<file path="config.mk">
export PLATFORM = asap7
export DESIGN_NAME = ram_arbiter
export DESIGN_NICKNAME = d
export VERILOG_FILES = /design/src/rtl/cpu_types_pkg.sv /design/src/rtl/ram_arb_pkg.sv /design/src/rtl/ram_arbiter_rr_priority_pick.sv /design/src/rtl/ram_arbiter.sv
export SDC_FILE = /design/constraint.sdc
export NUM_CORES = 1
export LEC_CHECK = 0
export BUFFER_PORTS_ARGS = -buffer_cell BUFx4_ASAP7_75t_R
export CORE_MARGIN = 1
export CORE_UTILIZATION = 30
export CORNER = BC
export DETAILED_ROUTE_END_ITERATION = 8
export GPL_TIMING_DRIVEN = 0
export HOLD_SLACK_MARGIN = 6.0
export PLACE_DENSITY = 0.81
export SETUP_SLACK_MARGIN = 10.0
export SLEW_MARGIN = 5
export SYNTH_ARGS = -nofsm -noshare
export SYNTH_HDL_FRONTEND = slang
export SYNTH_SLANG_ARGS = --single-unit
</file>
<file path="constraint.sdc">
# times in ps, capacitances in fF
create_clock -name CLK -period 140 [get_ports CLK]
set_input_delay 7 -clock CLK [delete_from_list [all_inputs] [get_ports CLK]]
set_output_delay 7 -clock CLK [all_outputs]
set_load 0.5 [all_outputs]
</file>
<file path="src/rtl/cpu_types_pkg.sv">
// ---------------------------------------------------------------
// cpu_types_pkg: shared CPU/RAM handshake types.   Rev 1.0
// ---------------------------------------------------------------
`default_nettype none

package cpu_types_pkg;

  typedef enum logic [1:0] {
    FREE   = 2'd0,
    BUSY   = 2'd1,
    ACCESS = 2'd2,
    ERROR  = 2'd3
  } ramstate_t;

endpackage

`default_nettype wire

</file>
<file path="src/rtl/ram_arb_pkg.sv">
// ---------------------------------------------------------------
// ram_arb_pkg: arbiter state encoding and sizing helpers.   Rev 1.0
// ---------------------------------------------------------------
`default_nettype none

package ram_arb_pkg;

  typedef enum logic [1:0] {
    IDLE  = 2'd0,
    GRANT = 2'd1,
    TB    = 2'd2
  } arb_state_t;

  localparam int STAT_W = 16;

  function automatic int grant_width(input int n);
    return (n > 1) ? $clog2(n) : 1;
  endfunction

endpackage

`default_nettype wire

</file>
<file path="src/rtl/ram_arbiter_rr_priority_pick.sv">
// ---------------------------------------------------------------
// rr_priority_pick: first set request scanning from start_i with wrap.   Rev 1.0
// ---------------------------------------------------------------
`default_nettype none

module rr_priority_pick
  import ram_arb_pkg::*;
#(
  parameter int NREQ = 2
) (
  input  logic [NREQ-1:0]              req_i,
  input  logic [grant_width(NREQ)-1:0] start_i,
  output logic                         valid_o,
  output logic [grant_width(NREQ)-1:0] idx_o
);

  localparam int GRANT_W = grant_width(NREQ);
  localparam int SUM_W   = GRANT_W + 1;

  logic [SUM_W-1:0] sum;

  // Scan offsets from the far end so the nearest requester wins last.
  always_comb begin
    valid_o = 1'b0;
    idx_o   = '0;
    sum     = '0;
    for (int o = NREQ - 1; o >= 0; o--) begin
      sum = {1'b0, start_i} + SUM_W'(o);
      if (sum >= SUM_W'(NREQ)) begin
        sum = sum - SUM_W'(NREQ);
      end
      if (req_i[sum[GRANT_W-1:0]]) begin
        valid_o = 1'b1;
        idx_o   = sum[GRANT_W-1:0];
      end
    end
  end

endmodule

`default_nettype wire

</file>
<file path="src/rtl/ram_arbiter.sv">
// ---------------------------------------------------------------
// ram_arbiter: round-robin NREQ-to-1 RAM arbiter with testbench override.
// Optional per-port completion counters under RAM_ARB_STATS_EN.   Rev 1.0
// ---------------------------------------------------------------
`default_nettype none

module ram_arbiter
  import ram_arb_pkg::*;
  import cpu_types_pkg::*;
#(
  parameter int NREQ   = 2,
  parameter int ADDR_W = 32,
  parameter int DATA_W = 32
) (
  input  logic                              CLK,
  input  logic                              RST,
  input  logic [NREQ-1:0]                   req_ren,
  input  logic [NREQ-1:0]                   req_wen,
  input  logic [NREQ-1:0][ADDR_W-1:0]       req_addr,
  input  logic [NREQ-1:0][DATA_W-1:0]       req_store,
  output logic [DATA_W-1:0]                 req_load,
  output logic [NREQ-1:0]                   req_ready,
  output logic                              req_err,
  input  logic                              tb_ctrl,
  input  logic                              tb_ren,
  input  logic                              tb_wen,
  input  logic [ADDR_W-1:0]                 tb_addr,
  input  logic [DATA_W-1:0]                 tb_store,
  output logic                              ram_ren,
  output logic                              ram_wen,
  output logic [ADDR_W-1:0]                 ram_addr,
  output logic [DATA_W-1:0]                 ram_store,
  input  logic [DATA_W-1:0]                 ram_load,
  input  ramstate_t                         ram_state,
  output logic [grant_width(NREQ)-1:0]      owner,
`ifdef RAM_ARB_STATS_EN
  output logic [NREQ-1:0][STAT_W-1:0]       grant_cnt,
`endif
  output logic                              busy
);

  localparam int GRANT_W = grant_width(NREQ);

  arb_state_t         state_q, state_d;
  logic [GRANT_W-1:0] rr_ptr_q, rr_ptr_d;
  logic [GRANT_W-1:0] grant_idx_q, grant_idx_d;
  logic [GRANT_W-1:0] rr_next;
  logic [NREQ-1:0]    req_any;
  logic               pick_valid;
  logic [GRANT_W-1:0] pick_idx;

  assign req_any = req_ren | req_wen;

  rr_priority_pick #(
    .NREQ    (NREQ)
  ) u_pick (
    .req_i   (req_any),
    .start_i (rr_ptr_q),
    .valid_o (pick_valid),
    .idx_o   (pick_idx)
  );

  assign rr_next  = (grant_idx_q == GRANT_W'(NREQ - 1)) ? '0 : grant_idx_q + GRANT_W'(1);
  assign req_load = ram_load;
  assign owner    = grant_idx_q;
  assign busy     = (state_q == GRANT) || (state_q == TB);

  always_ff @(posedge CLK or posedge RST) begin
    if (RST) begin
      state_q     <= IDLE;
      rr_ptr_q    <= '0;
      grant_idx_q <= '0;
    end else begin
      state_q     <= state_d;
      rr_ptr_q    <= rr_ptr_d;
      grant_idx_q <= grant_idx_d;
    end
  end

  // A write wins over a simultaneous read on the same port.
  always_comb begin
    state_d     = state_q;
    rr_ptr_d    = rr_ptr_q;
    grant_idx_d = grant_idx_q;
    ram_ren     = 1'b0;
    ram_wen     = 1'b0;
    ram_addr    = '0;
    ram_store   = '0;
    req_ready   = '0;
    req_err     = 1'b0;
    if (tb_ctrl) begin
      ram_wen   = tb_wen;
      ram_ren   = tb_ren & ~tb_wen;
      ram_addr  = tb_addr;
      ram_store = tb_store;
      state_d   = TB;
    end else begin
      case (state_q)
        IDLE: begin
          if (pick_valid) begin
            grant_idx_d = pick_idx;
            state_d     = GRANT;
          end
        end
        GRANT: begin
          ram_wen   = req_wen[grant_idx_q];
          ram_ren   = req_ren[grant_idx_q] & ~req_wen[grant_idx_q];
          ram_addr  = req_addr[grant_idx_q];
          ram_store = req_store[grant_idx_q];
          if (!req_any[grant_idx_q]) begin
            state_d = IDLE;
          end else if ((ram_state == ACCESS) || (ram_state == ERROR)) begin
            req_ready[grant_idx_q] = 1'b1;
            req_err                = (ram_state == ERROR);
            rr_ptr_d               = rr_next;
            state_d                = IDLE;
          end
        end
        TB: begin
          state_d = IDLE;
        end
        default: begin
          state_d = IDLE;
        end
      endcase
    end
  end

`ifdef RAM_ARB_STATS_EN
  logic [STAT_W-1:0] cnt_q [NREQ];

  for (genvar i = 0; i < NREQ; i++) begin : g_stats
    always_ff @(posedge CLK or posedge RST) begin
      if (RST) begin
        cnt_q[i] <= '0;
      end else if (req_ready[i] && (cnt_q[i] != '1)) begin
        cnt_q[i] <= cnt_q[i] + STAT_W'(1);
      end
    end
    assign grant_cnt[i] = cnt_q[i];
  end
`endif

endmodule

`default_nettype wire
</file>
<file path="asap7_excerpts/config.mk">
# Excerpt of asap7/config.mk
# The design's config.mk overrides what is set with ?=.
export DONT_USE_CELLS          = *x1p*_ASAP7* *xp*_ASAP7*
export DONT_USE_CELLS          += SDF* ICG*
export PLACE_DENSITY ?= 0.60
export MIN_ROUTING_LAYER       ?= M2
export MIN_CLK_ROUTING_LAYER   ?= M4
export MAX_ROUTING_LAYER       ?= M7
</file>
<file path="asap7_excerpts/tech.lef">
# Excerpt of asap7/lef/asap7_tech_1x_201209.lef
LAYER M1
  TYPE ROUTING ;
  DIRECTION VERTICAL ;
  PITCH 0.036 ;
  WIDTH 0.018 ;
END M1
LAYER M2
  TYPE ROUTING ;
  DIRECTION HORIZONTAL ;
  WIDTH 0.018 ;
  PITCH 0.045 0.036 ;
END M2
LAYER M3
  TYPE ROUTING ;
  DIRECTION VERTICAL ;
  PITCH 0.036 ;
  WIDTH 0.018 ;
END M3
LAYER M4
  TYPE ROUTING ;
  DIRECTION HORIZONTAL ;
  PITCH 0.048 ;
  WIDTH 0.024 ;
END M4
LAYER M5
  TYPE ROUTING ;
  DIRECTION VERTICAL ;
  PITCH 0.048 ;
  WIDTH 0.024 ;
END M5
LAYER M6
  TYPE ROUTING ;
  DIRECTION HORIZONTAL ;
  PITCH 0.064 ;
  WIDTH 0.032 ;
END M6
LAYER M7
  TYPE ROUTING ;
  DIRECTION VERTICAL ;
  PITCH 0.064 ;
  WIDTH 0.032 ;
  TYPE ROUTING ;
  DIRECTION VERTICAL ;
END M7
# Excerpt of asap7/lef/asap7sc7p5t_28_R_1x_220121a.lef
SITE asap7sc7p5t
  CLASS CORE ;
  SIZE 0.054 BY 0.270 ;
END asap7sc7p5t
</file>
<file path="asap7_excerpts/setRC.tcl">
# Excerpt of asap7/setRC.tcl
# Resistance in kohm and capacitance in fF, per um of wire. Final timing uses extracted values instead.
set_layer_rc -layer M2 -resistance 4.62311E-02 -capacitance 1.84542E-01
set_layer_rc -layer M3 -resistance 3.63251E-02 -capacitance 1.53955E-01
set_layer_rc -layer M4 -resistance 2.03083E-02 -capacitance 1.89434E-01
set_layer_rc -layer M5 -resistance 1.93005E-02 -capacitance 1.71593E-01
set_layer_rc -layer M6 -resistance 1.18619E-02 -capacitance 1.76146E-01
set_layer_rc -layer M7 -resistance 1.25311E-02 -capacitance 1.47030E-01
set_wire_rc -signal -resistance 3.23151E-02 -capacitance 1.73323E-01
set_wire_rc -clock -resistance 5.13971E-02 -capacitance 1.44549E-01
</file>
<file path="asap7_excerpts/cells.lib">
/* Parts of the Liberty data used for synthesis and timing (excerpt, values as in the source).
   Cells: for some kinds of gate, the type with the most instances after synthesis of run 1. It also
   covers part of the worst setup path after layout of run 1. Delay tables are given for some arcs
   of that path, cut to the rows and columns near its slews and loads. Of an arc's conditions, only
   those that set its delay on the path are kept. Further tables are examples, with their first few
   index points only. Units and nominal conditions, the same in each file, are given once.
   Everything else is left out. */
/* asap7/lib/NLDM/asap7sc7p5t_AO_RVT_FF_nldm_211120.lib.gz */
library (asap7sc7p5t_AO_RVT_FF_nldm_211120) {
  delay_model : table_lookup;
  capacitive_load_unit (1,ff);
  leakage_power_unit : "1pW";
  time_unit : "1ps";
  voltage_unit : "1V";
  nom_temperature : 0;
  nom_voltage : 0.77;
  operating_conditions (PVT_0P77V_0C) {
    process : 1;
    temperature : 0;
    voltage : 0.77;
  }
  lu_table_template (delay_template_7x7_x1) {
    variable_1 : input_net_transition;
    variable_2 : total_output_net_capacitance;
  }
  power_lut_template (power_template_7x7_x1) {
    variable_1 : input_transition_time;
    variable_2 : total_output_net_capacitance;
  }
  cell (AO21x1_ASAP7_75t_R) {
    area : 0.08748;
    pin (Y) {
      direction : output;
      function : "(A1 * A2) + (B)";
      max_capacitance : 46.08;
      timing () {
        related_pin : "A2";
        timing_sense : positive_unate;
        timing_type : combinational;
        cell_fall (delay_template_7x7_x1) {
          index_1 ("5, 10");
          index_2 ("0.72, 1.44, 2.88");
          values ( \
            "13.5205, 15.6911, 19.4653", \
            "14.8948, 17.0571, 20.8193" \
          );
        }
      }
    }
    pin (A1) {
      direction : input;
      capacitance : 0.620008;
      rise_capacitance : 0.620008;
      fall_capacitance : 0.611597;
    }
    pin (A2) {
      direction : input;
      capacitance : 0.634173;
      rise_capacitance : 0.634173;
      fall_capacitance : 0.634001;
    }
    pin (B) {
      direction : input;
      capacitance : 0.634463;
      rise_capacitance : 0.626818;
      fall_capacitance : 0.634463;
    }
  }
  cell (AO22x1_ASAP7_75t_R) {
    area : 0.13122;
    leakage_power () {
      value : 71.8776;
    }
    pin (Y) {
      direction : output;
      function : "(A1 * A2) + (B1 * B2)";
      max_capacitance : 46.08;
      internal_power () {
        related_pin : "B2";
        when : "(!A1 * !A2 * B1)";
        rise_power (power_template_7x7_x1) {
          index_1 ("5, 10");
          index_2 ("0.72, 1.44");
          values ( \
            "0.130916, 0.136269", \
            "0.126474, 0.131515" \
          );
        }
      }
    }
    pin (A1) {
      direction : input;
      capacitance : 0.415121;
      rise_capacitance : 0.415121;
      fall_capacitance : 0.414887;
    }
    pin (A2) {
      direction : input;
      capacitance : 0.451093;
      rise_capacitance : 0.445555;
      fall_capacitance : 0.451093;
    }
    pin (B1) {
      direction : input;
      capacitance : 0.439486;
      rise_capacitance : 0.439486;
      fall_capacitance : 0.434294;
    }
    pin (B2) {
      direction : input;
      capacitance : 0.466129;
      rise_capacitance : 0.466129;
      fall_capacitance : 0.465552;
    }
  }
  cell (AO22x2_ASAP7_75t_R) {
    area : 0.1458;
    pin (Y) {
      direction : output;
      function : "(A1 * A2) + (B1 * B2)";
      max_capacitance : 92.16;
      timing () {
        related_pin : "B1";
        timing_sense : positive_unate;
        timing_type : combinational;
        when : "(!A1 * A2 * B2)";
        cell_fall (delay_template_7x7_x1) {
          index_1 ("5, 10");
          index_2 ("1.44, 2.88");
          values ( \
            "18.8397, 21.364", \
            "20.2553, 22.7792" \
          );
        }
      }
    }
    pin (A1) {
      direction : input;
      capacitance : 0.572704;
      rise_capacitance : 0.572704;
      fall_capacitance : 0.572347;
    }
    pin (A2) {
      direction : input;
      capacitance : 0.622443;
      rise_capacitance : 0.615006;
      fall_capacitance : 0.622443;
    }
    pin (B1) {
      direction : input;
      capacitance : 0.609381;
      rise_capacitance : 0.609381;
      fall_capacitance : 0.601837;
    }
    pin (B2) {
      direction : input;
      capacitance : 0.648766;
      rise_capacitance : 0.648766;
      fall_capacitance : 0.64873;
    }
  }
}
/* asap7/lib/NLDM/asap7sc7p5t_INVBUF_RVT_FF_nldm_220122.lib.gz */
library (asap7sc7p5t_INVBUF_RVT_FF_nldm_211120) {
  lu_table_template (delay_template_7x7_x1) {
    variable_1 : input_net_transition;
    variable_2 : total_output_net_capacitance;
  }
  cell (BUFx12f_ASAP7_75t_R) {
    area : 0.26244;
    pin (Y) {
      direction : output;
      function : "A";
      max_capacitance : 368.64;
      timing () {
        related_pin : "A";
        timing_sense : positive_unate;
        timing_type : combinational;
        cell_fall (delay_template_7x7_x1) {
          index_1 ("5, 10, 20");
          index_2 ("5.76, 11.52, 23.04, 46.08");
          values ( \
            "12.252, 13.9989, 16.9135, 22.1278", \
            "13.8548, 15.603, 18.5397, 23.7199", \
            "16.8647, 18.6264, 21.5805, 26.7748" \
          );
        }
      }
    }
    pin (A) {
      direction : input;
      capacitance : 2.60175;
      rise_capacitance : 2.60175;
      fall_capacitance : 2.59691;
    }
  }
  cell (BUFx2_ASAP7_75t_R) {
    area : 0.0729;
    leakage_power () {
      value : 86.9786;
    }
    pin (Y) {
      direction : output;
      function : "A";
      max_capacitance : 92.16;
    }
    pin (A) {
      direction : input;
      capacitance : 0.577042;
      rise_capacitance : 0.577042;
      fall_capacitance : 0.576706;
    }
  }
  cell (BUFx3_ASAP7_75t_R) {
    area : 0.08748;
    pin (Y) {
      direction : output;
      function : "A";
      max_capacitance : 92.16;
      timing () {
        related_pin : "A";
        timing_sense : positive_unate;
        timing_type : combinational;
        cell_rise (delay_template_7x7_x1) {
          index_1 ("5, 10, 20");
          index_2 ("2.88, 5.76, 11.52, 23.04");
          values ( \
            "13.2707, 16.1685, 21.4832, 31.7658", \
            "14.7776, 17.6644, 22.9715, 33.2555", \
            "17.495, 20.3944, 25.6585, 35.9459" \
          );
        }
      }
    }
    pin (A) {
      direction : input;
      capacitance : 0.693513;
      rise_capacitance : 0.693366;
      fall_capacitance : 0.693513;
    }
  }
  cell (BUFx6f_ASAP7_75t_R) {
    area : 0.1458;
    pin (Y) {
      direction : output;
      function : "A";
      max_capacitance : 184.32;
      timing () {
        related_pin : "A";
        timing_sense : positive_unate;
        timing_type : combinational;
        cell_fall (delay_template_7x7_x1) {
          index_1 ("5, 10");
          index_2 ("2.88, 5.76");
          values ( \
            "11.6621, 13.293", \
            "13.3651, 14.9841" \
          );
        }
      }
    }
    pin (A) {
      direction : input;
      capacitance : 1.33316;
      rise_capacitance : 1.33316;
      fall_capacitance : 1.32962;
    }
  }
  cell (INVx4_ASAP7_75t_R) {
    area : 0.08748;
    pin (Y) {
      direction : output;
      function : "!A";
      max_capacitance : 184.32;
      timing () {
        related_pin : "A";
        timing_sense : negative_unate;
        timing_type : combinational;
        cell_fall (delay_template_7x7_x1) {
          index_1 ("10, 20");
          index_2 ("5.76, 11.52, 23.04");
          values ( \
            "7.83062, 11.2904, 18.0819", \
            "9.94438, 14.2799, 21.2275" \
          );
        }
      }
    }
    pin (A) {
      direction : input;
      capacitance : 2.5933;
      rise_capacitance : 2.5933;
      fall_capacitance : 2.58961;
    }
  }
}
/* asap7/lib/NLDM/asap7sc7p5t_SIMPLE_RVT_FF_nldm_211120.lib.gz */
library (asap7sc7p5t_SIMPLE_RVT_FF_nldm_250407) {
  cell (AND2x2_ASAP7_75t_R) {
    area : 0.08748;
    cell_leakage_power : 91.3895;
    leakage_power () {
      value : 91.3895;
    }
    pin (Y) {
      direction : output;
      function : "(A * B)";
      max_capacitance : 92.16;
    }
    pin (A) {
      direction : input;
      capacitance : 0.565527;
      rise_capacitance : 0.565527;
      fall_capacitance : 0.554236;
    }
    pin (B) {
      direction : input;
      capacitance : 0.577011;
      rise_capacitance : 0.576139;
      fall_capacitance : 0.577011;
    }
  }
}
/* asap7/lib/NLDM/asap7sc7p5t_SEQ_RVT_FF_nldm_220123.lib */
library (asap7sc7p5t_SEQ_RVT_FF_nldm_220123) {
  lu_table_template (delay_template_7x7) {
    variable_1 : input_net_transition;
    variable_2 : total_output_net_capacitance;
  }
  cell (DFFASRHQNx1_ASAP7_75t_R) {
    area : 0.37908;
    pin (QN) {
      direction : output;
      function : "IQN";
      max_capacitance : 46.08;
      timing () {
        related_pin : "CLK";
        timing_sense : non_unate;
        timing_type : rising_edge;
        cell_rise (delay_template_7x7) {
          index_1 ("5, 10");
          index_2 ("1.44, 2.88, 5.76");
          values ( \
            "40.4758, 46.3054, 55.9834", \
            "42.001, 47.8334, 57.5094" \
          );
        }
      }
    }
    pin (CLK) {
      direction : input;
      capacitance : 0.503152;
      rise_capacitance : 0.503152;
      fall_capacitance : 0.502958;
    }
    pin (D) {
      direction : input;
      capacitance : 0.623429;
      rise_capacitance : 0.623429;
      fall_capacitance : 0.620511;
    }
    pin (RESETN) {
      direction : input;
      capacitance : 0.802909;
      rise_capacitance : 0.802909;
      fall_capacitance : 0.800303;
    }
    pin (SETN) {
      direction : input;
      capacitance : 1.16446;
      rise_capacitance : 1.16211;
      fall_capacitance : 1.16446;
    }
    ff (IQN,IQNN) {
      clear : "!SETN";
      clocked_on : "CLK";
      next_state : "!D";
      preset : "!RESETN";
    }
  }
}
</file>
* Yosys cells after proc, flatten, opt, wreduce, memory -nomap -nowiden
Cells that the tools add are included.
Widths: inputs -> output; s select.
** Word-level totals
- Output and inout port bits :: 103
- Input port bits :: 235
- Flip-flop bits (word level) :: 4
- Logic and storage cells :: 76
** Cells by class
- Reduce and logical (&&, ||, !) cells :: 7
- Magnitude comparators :: 6
- Add/subtract/negate cells :: 4
- Muxes and demuxes :: 44
- Bitwise logic cells :: 6
- Equal/unequal tests :: 6
** Operator list (count)
- $mux 32 :: 8
- $mux 1 :: 26
- $mux 2 :: 8
- $eq 2x2->1 const B :: 3
- $lt 1x2->1 const B :: 3
- $ne 4x3->1 const B :: 1
- $pmux 2 s2 :: 1
- $reduce_and 4->1 :: 1
- $ne 3x3->1 const B :: 1
- $not 1->1 :: 3
- $reduce_and 3->1 :: 1
- $add 1x1->2 const B :: 1
- $and 1x1->1 :: 2
- $eq 2x1->1 const B :: 1
- $ge 1x2->1 const B :: 1
- $ge 2x2->1 const B :: 1
- $logic_not 2->1 :: 1
- $logic_or 1x1->1 :: 2
- $or 2x2->2 :: 1
- $reduce_and 2->1 :: 1
- $sub 1x1->1 const B :: 2
- $add 1x1->1 const B :: 1
- $demux 1 s1 :: 1
- $ge 1x1->1 const B :: 1
- $logic_and 1x1->1 :: 1

* Logic depth before layout (Yosys ltp)
Gate-level depths: netlist of run 1.
- Word-level depth :: 10
- Mapped depth :: 5
- Gate-level depth less buffers :: 4

* Hierarchy
Synthesis of run 1 repeated with hierarchy kept, for this count alone.
** Unflattened totals
- Cell total of the unflattened synthesis :: 296
- Area total of the unflattened synthesis :: 29.656 sq um
** Modules (own cells, without submodules)
- ram_arbiter :: times used 1, cells each 293, sequential area each 1.516 sq um, area an instance 29.408 sq um
- rr_priority_pick :: times used 1, cells each 3, sequential area each 0.000 sq um, area an instance 0.248 sq um

* Worst setup path before layout of run 1
Ideal clock, no wire load.
- Path type :: reg2out
- From :: register grant_idx_q, in the netlist owner
- To :: output port ram_addr[2]
- Path buffers :: 2
- Path slack :: -7.4 ps
- Cell stages (with the launch flop) :: 6
- Data arrival time :: 140.4 ps
- Required time :: 133.0 ps
- Cells stage by stage :: DFFASRHQNx1 -> BUFx6f -> BUFx4f -> AND2x2 -> AO21x1 -> AO22x1
** Between the ends
- Longest elaborated chain between the ends :: 4
** RTL lines
- from (decl) :: RTL line ram_arbiter.sv:46 : logic [GRANT_W-1:0] grant_idx_q, grant_idx_d;
- from (signal assigned) :: RTL line ram_arbiter.sv:76 : grant_idx_q <= grant_idx_d;
- $mux 32 (implied by the code) (2 in series) :: RTL line ram_arbiter.sv:108 : ram_addr = req_addr[grant_idx_q];
- $mux 32 :: RTL line ram_arbiter.sv:98 : case (state_q)
- $mux 32 :: RTL line ram_arbiter.sv:91 : if (tb_ctrl) begin
- to (decl) :: RTL line ram_arbiter.sv:31 : output logic [ADDR_W-1:0] ram_addr,
No other way between the ends. The select of a mux whose other input is x is not followed.

* Worst setup path in the final report of run 1
- From :: register grant_idx_q, in the netlist owner
- To :: output port ram_store[17]
** Between the ends
- Longest elaborated chain between the ends :: 4
** RTL lines
- $mux 32 (implied by the code) (2 in series) :: RTL line ram_arbiter.sv:109 : ram_store = req_store[grant_idx_q];
- $mux 32 :: RTL line ram_arbiter.sv:98
- $mux 32 :: RTL line ram_arbiter.sv:91
- to (decl) :: RTL line ram_arbiter.sv:32 : output logic [DATA_W-1:0] ram_store,
No other way between the ends. The select of a mux whose other input is x is not followed.

* Use of the excerpt's cells after synthesis of run 1
** Instances and area
- AO22x1 :: count 65, area of all instances 8.529 sq um
- AND2x2 :: count 65, area of all instances 5.686 sq um
- AO21x1 :: count 65, area of all instances 5.686 sq um
- BUFx2 :: count 54, area of all instances 3.937 sq um
- DFFASRHQNx1 :: count 4, area of all instances 1.516 sq um
- BUFx6f :: count 2, area of all instances 0.292 sq um
- BUFx3 :: count 2, area of all instances 0.175 sq um
- other types (14) :: count 35, area of all instances 3.164 sq um
- all cells :: count 292, area of all instances 28.985 sq um

* Cell delays on the worst setup path of the routed design of run 1
Loads are pin plus wire capacitance. Wire resistance can move a delay away from a plain table lookup.
** Start of the path
- Path type :: reg2out
- Launch clock arrival :: 24.6 ps
** Arcs
- DFFASRHQNx1 :: arc CLK -> QN, edge in and out rise -> rise, input wire delay 0.0 ps, slew at the input 6.4 ps, fanout 2, output load 1.46 fF, cell delay 41.0 ps, output arrival 65.5 ps
- BUFx3 :: arc A -> Y, edge in and out rise -> rise, input wire delay 0.1 ps, slew at the input 18.5 ps, fanout 5, output load 6.71 fF, cell delay 20.6 ps, output arrival 86.2 ps
- INVx4 :: arc A -> Y, edge in and out rise -> fall, input wire delay 0.7 ps, slew at the input 17.3 ps, fanout 4, output load 7.51 fF, cell delay 10.4 ps, output arrival 97.2 ps
- BUFx12f :: arc A -> Y, edge in and out fall -> fall, input wire delay 0.4 ps, slew at the input 14.3 ps, fanout 6, output load 17.44 fF, cell delay 17.7 ps, output arrival 115.3 ps
- BUFx12f :: arc A -> Y, edge in and out fall -> fall, input wire delay 1.9 ps, slew at the input 14.4 ps, fanout 5, output load 4.40 fF, cell delay 14.7 ps, output arrival 131.9 ps
- AO21x1 :: arc A2 -> Y, edge in and out fall -> fall, input wire delay 0.5 ps, slew at the input 6.1 ps, fanout 1, output load 0.71 fF, cell delay 13.8 ps, output arrival 146.1 ps
- AO22x2 :: arc B1 -> Y, edge in and out fall -> fall, input wire delay 0.1 ps, slew at the input 7.1 ps, fanout 1, output load 1.90 fF, cell delay 20.1 ps, output arrival 166.3 ps
- BUFx6f :: arc A -> Y, edge in and out fall -> fall, input wire delay 0.3 ps, slew at the input 9.9 ps, fanout 1, output load 0.87 fF, cell delay 12.2 ps, output arrival 178.8 ps
** End of the path
- Data arrival time :: 178.9 ps
- Required time :: 133.0 ps
- Path slack :: -45.9 ps

==> metrics.cfg, run 1 <==
[synth]
ys_warn_count=1
yosysUniqueCellTypes=21
syn_area_per_cell_um2=0.0993
ys_ff_latch=4
seq_area_frac_synth_pct=5.23
syn_inst=292
synth_area_um2=29.0

[layout]
area_growth_pct=154
layout.nets=869
final_util_pct=77.5
antenna_cells=0
layout-drive-gt1-share_pct=83.2
fillers=467

[critical_path]
critPathKind=reg -> out
critPathMaxFanout=6
cp-end-kind=output pin
crit_arrival_ps=179
worstPathRequired_ps=133
critPathLaunchType=flip-flop

[sta]
slew_viol_final=0
fin_crit_sh_pct=133
skew_ps=1.14
rsz0062_at_grt=true
hold_viol=0
setup_viol=71
layout_setup_ws_ps=-45.9
hold_slack_ps=8.37
max-slew-margin-rel_pct=89.1
clock.fmax_mhz=5380
finalCriticalPeriod_ps=186
worst_slew_pin_slew_ps=35.0

[job]
maxCapViolations=0

[grt]
grt_pass1_wl_um=2330
grt_pass1_vias=4674
grt_max_degree=11
grt_usage_pct=13.0
overflow=0

[cts]
cts_buffers=3
cts-root-buf=BUFx2
cts_num_sinks=4
cts_tree=done
cts_max_path_buffers=2
clk_latency_ps=25
cts.clk_slew.worst_paths_ps=6
htree_levels=1

[detailed_routing]
viasPerCell=6.40
drtIter0Drc=45
dr_total_vias=4505
ant_nets=0
first_pass_iters=2
route.detailed.drc=0
routedWlPerCell_um=2.35
routed_wl_um=1650

[floorplanning]
dieArea_um2=140
initial_utilization_pct=30.5
die_h_um=11.8
die_width_um=11.8
core_area_um2=95.0
core.rowCount=36
io_pins=338

[placed_design]
port_buffers=305
dp_hpwl_um=1330
post-place-ws_ps=-37.8
globalplace.congestion=0.585

[power]
clkPwrFrac_pct=3.5
internal-power_w=0.000898
power_frac_seq_pct=4.0
p_sw_w=0.000385
cellLeakagePower_nw=54.4
pwr-share-comb_pct=92.5
vdd_drop_max_v=0.00564
p_sw_share_pct=30.0
power.density_nw_per_um2=17400

[outcome]
violations=setup timing
status=finished, violations left

[hold_path]
holdCritPathClass=in -> reg

[worst max-delay path, stage by stage (launching register included)]
cell,delay (ps)
DFFASRHQNx1,41
BUFx3,21
INVx4,10
BUFx12f,18
BUFx12f,15
AO21x1,14
AO22x2,20
BUFx6f,12
[stage by stage]
stage | TNS (ps) | cells | total power, W | instance area [µm²]
after floorplan | -107 | 295 | 0.000505 | 29.4
after global placement | -1854 | 672 | 0.000870 | 62.7
after detailed placement | -1912 | 672 | 0.000878 | 62.7
after CTS | -2965 | 699 | 0.00113 | 69.0
after global routing | -3355 | 704 | 0.00132 | 73.7
final | -3004 | 704 | 0.00128 | 73.7
[synthesized netlist by cell type]
| master | number | area [µm²] |
|---|---|---|
| INVx3 | 2 | 0.146 |
| AO21x1 | 65 | 5.69 |
| TIEHIx1 | 1 | 0.0437 |
| AND4x2 | 1 | 0.117 |
| OAI21x1 | 1 | 0.117 |
| AO32x1 | 3 | 0.350 |
| BUFx2 | 54 | 3.94 |
| NAND2x1 | 4 | 0.350 |
| AND3x1 | 2 | 0.175 |
| AND5x1 | 2 | 0.233 |
| BUFx6f | 2 | 0.292 |
| OR2x2 | 4 | 0.350 |
| BUFx3 | 2 | 0.175 |
| AO22x1 | 65 | 8.53 |
| INVx1 | 7 | 0.306 |
| AND2x2 | 65 | 5.69 |
| AND3x4 | 1 | 0.204 |
| BUFx4f | 3 | 0.350 |
| OR3x1 | 3 | 0.262 |
| XOR2x2 | 1 | 0.160 |
| DFFASRHQNx1 | 4 | 1.52 |
[flip-flops by register name (all words and copies together), names as in the netlist]
| register | cells |
|---|---|
| owner | 1 |
| state_q | 2 |
| rr_ptr_q | 1 |
[worst paths after layout]
path,from,to,slack [ps],depth (start not counted)
setup / recovery,owner,ram_store[17],-46,7
hold / removal,tb_ctrl,state_q[0],8,3
setup reg to reg,owner,state_q[0],-17,6
hold reg to reg,rr_ptr_q,rr_ptr_q,40,1
max in group asynchronous,RST,owner,115,4
min in group asynchronous,RST,rr_ptr_q,15,4
[kinds of logic after synthesis]
| family | synth area share, % |
|---|---|
| buf+inv | 18.0 |
| flops | 5.23 |
| compound gates | 50.7 |
| simple gates | 25.5 |
| xor+xnor | 0.553 |
| other cells | 0.151 |
[routing by layer]
layer / routed length [µm] / GRT usage, %
M5: 225 / 8.25
M4: 250 / 7.12
M2: 481 / 24.5
M7: 0 / 0
M6: 0 / 0
M3: 693 / 24.7
[power by group through the flow]
stage          sequential (W)  clock [W]  combinational, W
2_1_floorplan       0.0000557          0          0.000450
3_3_place_gp        0.0000571          0          0.000813
3_5_place_dp        0.0000572          0          0.000821
4_1_cts             0.0000515  0.0000446           0.00103
5_1_grt             0.0000520  0.0000471           0.00122
6_report            0.0000517  0.0000444           0.00119
[layout by cell type, fill, tap and decap left out, drive strengths merged]
master     count
OR3            3
XOR2           1
DFFASRHQN      4
OR2            4
NAND2          4
AO22          65
AND2          65
AND3           3
OAI21          1
AND5           2
BUF          398
AO32           3
INV            9
AND4           1
TIEHI          4
AO21          65
[layout make-up]
type	count	area, µm²	share of cell area, %
tie cells	4	0.175	0.237
clock buffers	3	0.219	0.297
plain buffers	61	6.53	8.87
inverters	9	0.496	0.673
multi-input cells	217	24.8	33.7
well taps	72	2.10	2.85
flip-flops and latches	4	1.52	2.06
repair buffers	334	37.8	51.4
[what timing repair did]
item                       CTS  global route
cloned                       9             2
gates resized for setup    138           134
pin swaps                   72           102
hold endpoints to repair     4             0
setup endpoints to repair   74            74
hold buffers                 2             0
setup buffers               13             4
Power figures use the tool's default switching activity.
==> run 2: changes to the inputs <==
--- a/config.mk
+++ b/config.mk
@@ -5,14 +5,13 @@
 export SDC_FILE = /design/constraint.sdc
 export NUM_CORES = 1
 export LEC_CHECK = 0
-export BUFFER_PORTS_ARGS = -buffer_cell BUFx4_ASAP7_75t_R
-export CORE_MARGIN = 1
-export CORE_UTILIZATION = 30
+export CORE_AREA = 1 1 10.7 10.9
 export CORNER = BC
 export DETAILED_ROUTE_END_ITERATION = 8
+export DIE_AREA = 0 0 11.7 11.9
+export DONT_BUFFER_PORTS = 1
 export GPL_TIMING_DRIVEN = 0
 export HOLD_SLACK_MARGIN = 6.0
-export PLACE_DENSITY = 0.81
 export SETUP_SLACK_MARGIN = 10.0
 export SLEW_MARGIN = 5
 export SYNTH_ARGS = -nofsm -noshare
==> metrics.cfg, run 2 (synthesis gave the netlist of run 1 again) <==
[outcome]
status=finished, violations left
violations=setup timing

[layout]
regMostFlops=state_q
register_area_um2=1.52  ; unchanged
multiInputGateArea_um2=24.3  ; -2.0%
layout_commonest_cell=AO21x1
fillers=512  ; +9.6%
final_util_pct=41.4  ; -36 points
largest_reg_flops=2  ; unchanged
antenna_cells=0  ; unchanged
layout-drive-gt1-share_pct=55.0  ; -28 points
mostFrequentLayoutCells=AO21x1 (65), AO22x1 (58), BUFx2 (57), AND2x2 (38), AND2x4 (27)
area_growth_pct=34.3
layout.nets=568  ; -35%

[grt]
grt_pass1_wl_um=1730  ; -26%
overflow=0  ; unchanged
grt_usage_pct=9.83  ; -3.2 points
grt_max_degree=11  ; unchanged
grt_pass1_vias=3322  ; -29%

[detailed_routing]
routed_wl_um=1270  ; -23%
ant_nets=0  ; unchanged
route.detailed.drc=0  ; unchanged
viasPerCell=7.89  ; +23%
dr_total_vias=3178  ; -29%
drtIter0Drc=55  ; +22%
first_pass_iters=3  ; +1
routedWlPerCell_um=3.15  ; +34%

[cts]
htree_levels=1  ; unchanged
cts-root-buf=BUFx2
cts_num_sinks=4  ; unchanged
cts_max_path_buffers=2  ; unchanged
cts_tree=done
cts.clk_slew.worst_paths_ps=7  ; about the same
clk_latency_ps=26  ; about the same
cts_buffers=3  ; unchanged

[placed_design]
port_buffers=0  ; -100%
dp_hpwl_um=1060  ; -20%
globalplace.congestion=0.583  ; -0.32%

[sta]
fin_crit_sh_pct=127  ; -6.2 points
setup_viol=70  ; -1.4%
skew_ps=1.37  ; +0.227 ps
rsz0062_at_grt=true
slew_viol_final=0  ; unchanged
totalNegativeSetupSlack_ps=-2243  ; +762 ps
clock.fmax_mhz=5640  ; +4.9%
hold_viol=0  ; unchanged
finalCriticalPeriod_ps=177  ; -8.62 ps
hold_slack_ps=6.88  ; -1.49 ps
layout_setup_ws_ps=-37.3  ; +8.62 ps
max-slew-margin-rel_pct=91.9  ; +2.9 points
worst_slew_pin_slew_ps=25.8  ; -9.26 ps

[critical_path]
reg2reg_to=state_q[0]
path_cells=BUFx3 -> BUFx6f -> BUFx12f -> AND2x2 -> AO21x1 -> AO22x1
cp_num_cells=6  ; -1
endpoint=ram_addr[20]
crit_arrival_ps=170  ; -9 ps
crit_start=owner
critical-path-top-delay-family=buffers and inverters
worstRegToRegCells=6  ; unchanged
critPathLaunchType=flip-flop
critPathMaxFanout=10  ; +4
r2r_start=owner
cp_slowest_stage_delay_ps=44  ; +3 ps
cp_slowest_cell=DFFASRHQNx1
worstPathRequired_ps=133  ; about the same
cp-end-kind=output pin
worst-path-buf-inv=3  ; -2
r2r_slack_ps=-16  ; +2 ps
critPathKind=reg -> out

[hold_path]
holdCritPathClass=in -> reg

[power]
cellLeakagePower_nw=25.7  ; -53%
p_sw_share_pct=34.6  ; +4.6 points
power_frac_seq_pct=6.1  ; +2.1 points
clkPwrFrac_pct=5.4  ; +1.9 points
internal-power_w=0.000560  ; -38%
power.density_nw_per_um2=22000  ; +26%
pwr-share-comb_pct=88.5  ; -4.0 points
p_sw_w=0.000296  ; -23%
vdd_drop_max_v=0.00478  ; -15%

[floorplanning]
core.rowCount=36  ; unchanged
io_pins=338  ; unchanged
initial_utilization_pct=30.9  ; +0.34 points
core_area_um2=94.0  ; -1.1%
dieArea_um2=139  ; -0.50%
die_width_um=11.7  ; -1.1%
die_h_um=11.9  ; +0.60%

[job]
maxCapViolations=0  ; unchanged

==> run 2: cell count changes in the layout (fill, tap and decap cells not counted), moves of 8 or more <==
cell,before,now
BUFx4,236,0
BUFx6f,61,21
BUFx12f,16,8
BUFx4f,24,1
AO22x1,16,58
AO22x2,49,7
==> run 2: worst min-delay path by stage <==
stage                            end        from  cells after the start
after floorplan                owner         RST                      1
after global placement    state_q[1]         RST                      1
after detailed placement  state_q[1]         RST                      1
after CTS                      owner  req_wen[0]                      3
after global routing           owner  req_wen[0]                      3
final                          owner  req_wen[0]                      3
==> run 2: worst reg2reg max path: stages (launching register included) <==
cell	delay, ps
DFFASRHQNx1	44
BUFx6f	20
INVx6	12
BUFx6f	14
OR2x2	15
AO32x1	19
AND3x1	18
==> run 2: area by class of cell <==
type / instances / share of cell area, %
Inverter: 9 / 1.31
Buffer: 59 / 15.5
Clock buffer: 3 / 0.562
Timing Repair Buffer: 35 / 10.4
Tie cell: 4 / 0.450
Multi-Input combinational cell: 217 / 62.5
Sequential cell: 4 / 3.90
Tap cell: 72 / 5.40
==> run 2: what timing repair did <==
action / CTS / global route
pin swaps: 48 / 45
endpoints found under the setup margin: 73 / 74
setup buffers: 12 / 8
resized for setup: 58 / 42
endpoints found under the hold margin: 8 / 0
cloned: 4 / 3
hold buffers: 9 / 0
==> run 2: layer usage <==
layer  up-vias  global-route usage (%)  routed length, µm
M1        1098                       -                  -
M2        1437                    18.4                371
M3         427                    16.4                445
M4         210                    7.66                257
M5           2                    6.61                191
M6           4                   0.320                  3
M7           -                       0                  0
==> run 2: power groups by stage <==
| stage | combinational (W) | sequential (W) | clock [W] |
|---|---|---|---|
| 2_1_floorplan | 0.000450 | 0.0000557 | 0 |
| 3_3_place_gp | 0.000492 | 0.0000572 | 0 |
| 3_5_place_dp | 0.000497 | 0.0000579 | 0 |
| 4_1_cts | 0.000673 | 0.0000516 | 0.0000454 |
| 5_1_grt | 0.000788 | 0.0000526 | 0.0000501 |
| 6_report | 0.000757 | 0.0000519 | 0.0000466 |
==> run 2: per-stage QoR <==
stage / power [W] / worst slack, ps / cells / area (µm²)
CTS: 0.000770 / -36.1 / 395 / 36.6
floorplan: 0.000505 / -5.35 / 295 / 29.4
detailed placement: 0.000555 / -24.5 / 367 / 31.5
finish: 0.000856 / -37.3 / 403 / 38.9
global placement: 0.000549 / -20.3 / 367 / 31.5
global route: 0.000891 / -42.8 / 403 / 38.9
==> run 3: changes to the inputs <==
--- a/config.mk
+++ b/config.mk
@@ -12,6 +12,7 @@
 export DONT_BUFFER_PORTS = 1
 export GPL_TIMING_DRIVEN = 0
 export HOLD_SLACK_MARGIN = 6.0
+export PLACE_DENSITY = 0.46
 export SETUP_SLACK_MARGIN = 10.0
 export SLEW_MARGIN = 5
 export SYNTH_ARGS = -nofsm -noshare
==> metrics.cfg, run 3 (synthesis gave the netlist of run 1 again) <==
[power]
power.density_nw_per_um2=20700  ; -5.7%
vdd_drop_max_v=0.00459  ; -3.8%
finalPower_w=0.000756  ; -12%
cellLeakagePower_nw=22.3  ; -13%

[sta]
totalNegativeSetupSlack_ps=-2209  ; +33.7 ps
rsz0062_at_grt=true
clock.fmax_mhz=5680  ; +0.64%
max-slew-margin-rel_pct=91.9  ; about the same
slew_viol_final=0  ; unchanged
setup_viol=70  ; unchanged
hold_slack_ps=6.74  ; -0.136 ps
fin_crit_sh_pct=126  ; -0.81 points
skew_ps=0.782  ; -0.583 ps
hold_viol=0  ; unchanged
finalCriticalPeriod_ps=176  ; -1.14 ps
worst_slew_pin_slew_ps=25.8  ; +0.0221 ps
layout_setup_ws_ps=-36.1  ; +1.14 ps

[cts]
cts_max_path_buffers=2  ; unchanged
htree_levels=1  ; unchanged
clk_latency_ps=25  ; about the same
cts_tree=done
cts_buffers=3  ; unchanged
cts-root-buf=BUFx2
cts.clk_slew.worst_paths_ps=7  ; about the same
cts_num_sinks=4  ; unchanged

[detailed_routing]
viasPerCell=7.63  ; -3.2%
dr_total_vias=3060  ; -3.7%
routed_wl_um=1210  ; -4.6%
first_pass_iters=3  ; unchanged
routedWlPerCell_um=3.02  ; -4.1%
route.detailed.drc=0  ; unchanged
ant_nets=0  ; unchanged
drtIter0Drc=52  ; -5.5%

[grt]
grt_usage_pct=9.32  ; -0.51 points
grt_max_degree=11  ; unchanged
grt_pass1_wl_um=1660  ; -4.1%
grt_pass1_vias=3276  ; -1.4%
overflow=0  ; unchanged

[floorplanning]
die_width_um=11.7  ; unchanged
dieArea_um2=139  ; unchanged
initial_utilization_pct=30.9  ; unchanged
core.rowCount=36  ; unchanged
io_pins=338  ; unchanged
die_h_um=11.9  ; unchanged
core_area_um2=94.0  ; unchanged

[layout]
area_growth_pct=25.7
antenna_cells=0  ; unchanged
layout-drive-gt1-share_pct=53.2  ; -1.8 points
layout_commonest_cell=AO21x1
largest_reg_flops=2  ; unchanged
layout.nets=566  ; -0.35%
final_util_pct=38.8  ; -2.6 points
fillers=522  ; +2.0%
regMostFlops=state_q
final_cells=401  ; -0.50%
mostFrequentLayoutCells=AO21x1 (65), AO22x1 (62), BUFx2 (60), AND2x2 (58), BUFx6f (18)

[critical_path]
critPathMaxFanout=8  ; -2
crit_arrival_ps=169  ; about the same
critPathKind=reg -> out
worstPathRequired_ps=133  ; about the same
critPathLaunchType=flip-flop
cp-end-kind=output pin

[job]
maxCapViolations=0  ; unchanged

[placed_design]
globalplace.congestion=0.540  ; -7.4%
dp_hpwl_um=1030  ; -3.1%
port_buffers=0  ; unchanged
placed_cells=367  ; unchanged

[outcome]
status=finished, violations left
violations=setup timing

[hold_path]
holdCritPathClass=in -> reg

==> run 3: worst paths after layout <==
path,end,slack (ps),cells after the start,start
setup / recovery,ram_addr[21],-36,6,owner
min in group asynchronous,rr_ptr_q,17,5,RST
hold / removal,owner,7,3,req_wen[0]
setup reg to reg,state_q[0],-18,6,owner
max in group asynchronous,owner,111,5,RST
hold reg to reg,rr_ptr_q,40,1,rr_ptr_q
==> run 3: power by group <==
part	switching [W]	total [W]	internal, W
Combinational	0.000245	0.000659	0.000414
Clock	0.0000169	0.0000451	0.0000282
Sequential	0.00000591	0.0000518	0.0000458
==> run 3: area by class of cell <==
type | count | area, µm² | area share (%)
buffer | 61 | 5.80 | 15.9
clock buffer | 3 | 0.219 | 0.600
inverter | 9 | 0.467 | 1.28
multi-input combinational | 217 | 23.0 | 63.2
sequential | 4 | 1.52 | 4.16
tap | 72 | 2.10 | 5.76
tie | 4 | 0.175 | 0.480
timing repair buffer | 31 | 3.13 | 8.60
==> run 3: repair_timing <==
item	in CTS	in global routing
endpoints found under the hold margin	7	0
hold buffers	10	0
cloned	6	0
resized for setup	56	2
setup buffers	14	1
pin swaps	18	2
endpoints found under the setup margin	73	74
==> run 3: critical path, cell delays in order (launching register included) <==
cell and delay, ps:
DFFASRHQNx1 44, BUFx6f 19, BUFx12f 15, BUFx6f 14, AND2x2 15, AO21x1 16
AO22x1 18
==> run 3: through the flow <==
stage                     area (µm²)  setup slack (ps)
after floorplan                 29.4             -5.35
final                           36.4             -36.1
after global placement          31.5             -24.4
after global routing            36.4             -41.5
after CTS                       36.3             -35.9
after detailed placement        31.5             -23.6
==> run 3: per-layer routing <==
layer  track usage (%)  vias up  routed length [µm]
M5                6.25        0                 194
M1                   -     1094                   -
M3                15.9      399                 437
M2                17.0     1362                 336
M4                7.52      205                 242
M7                   0        -                   0
M6                   0        0                   0
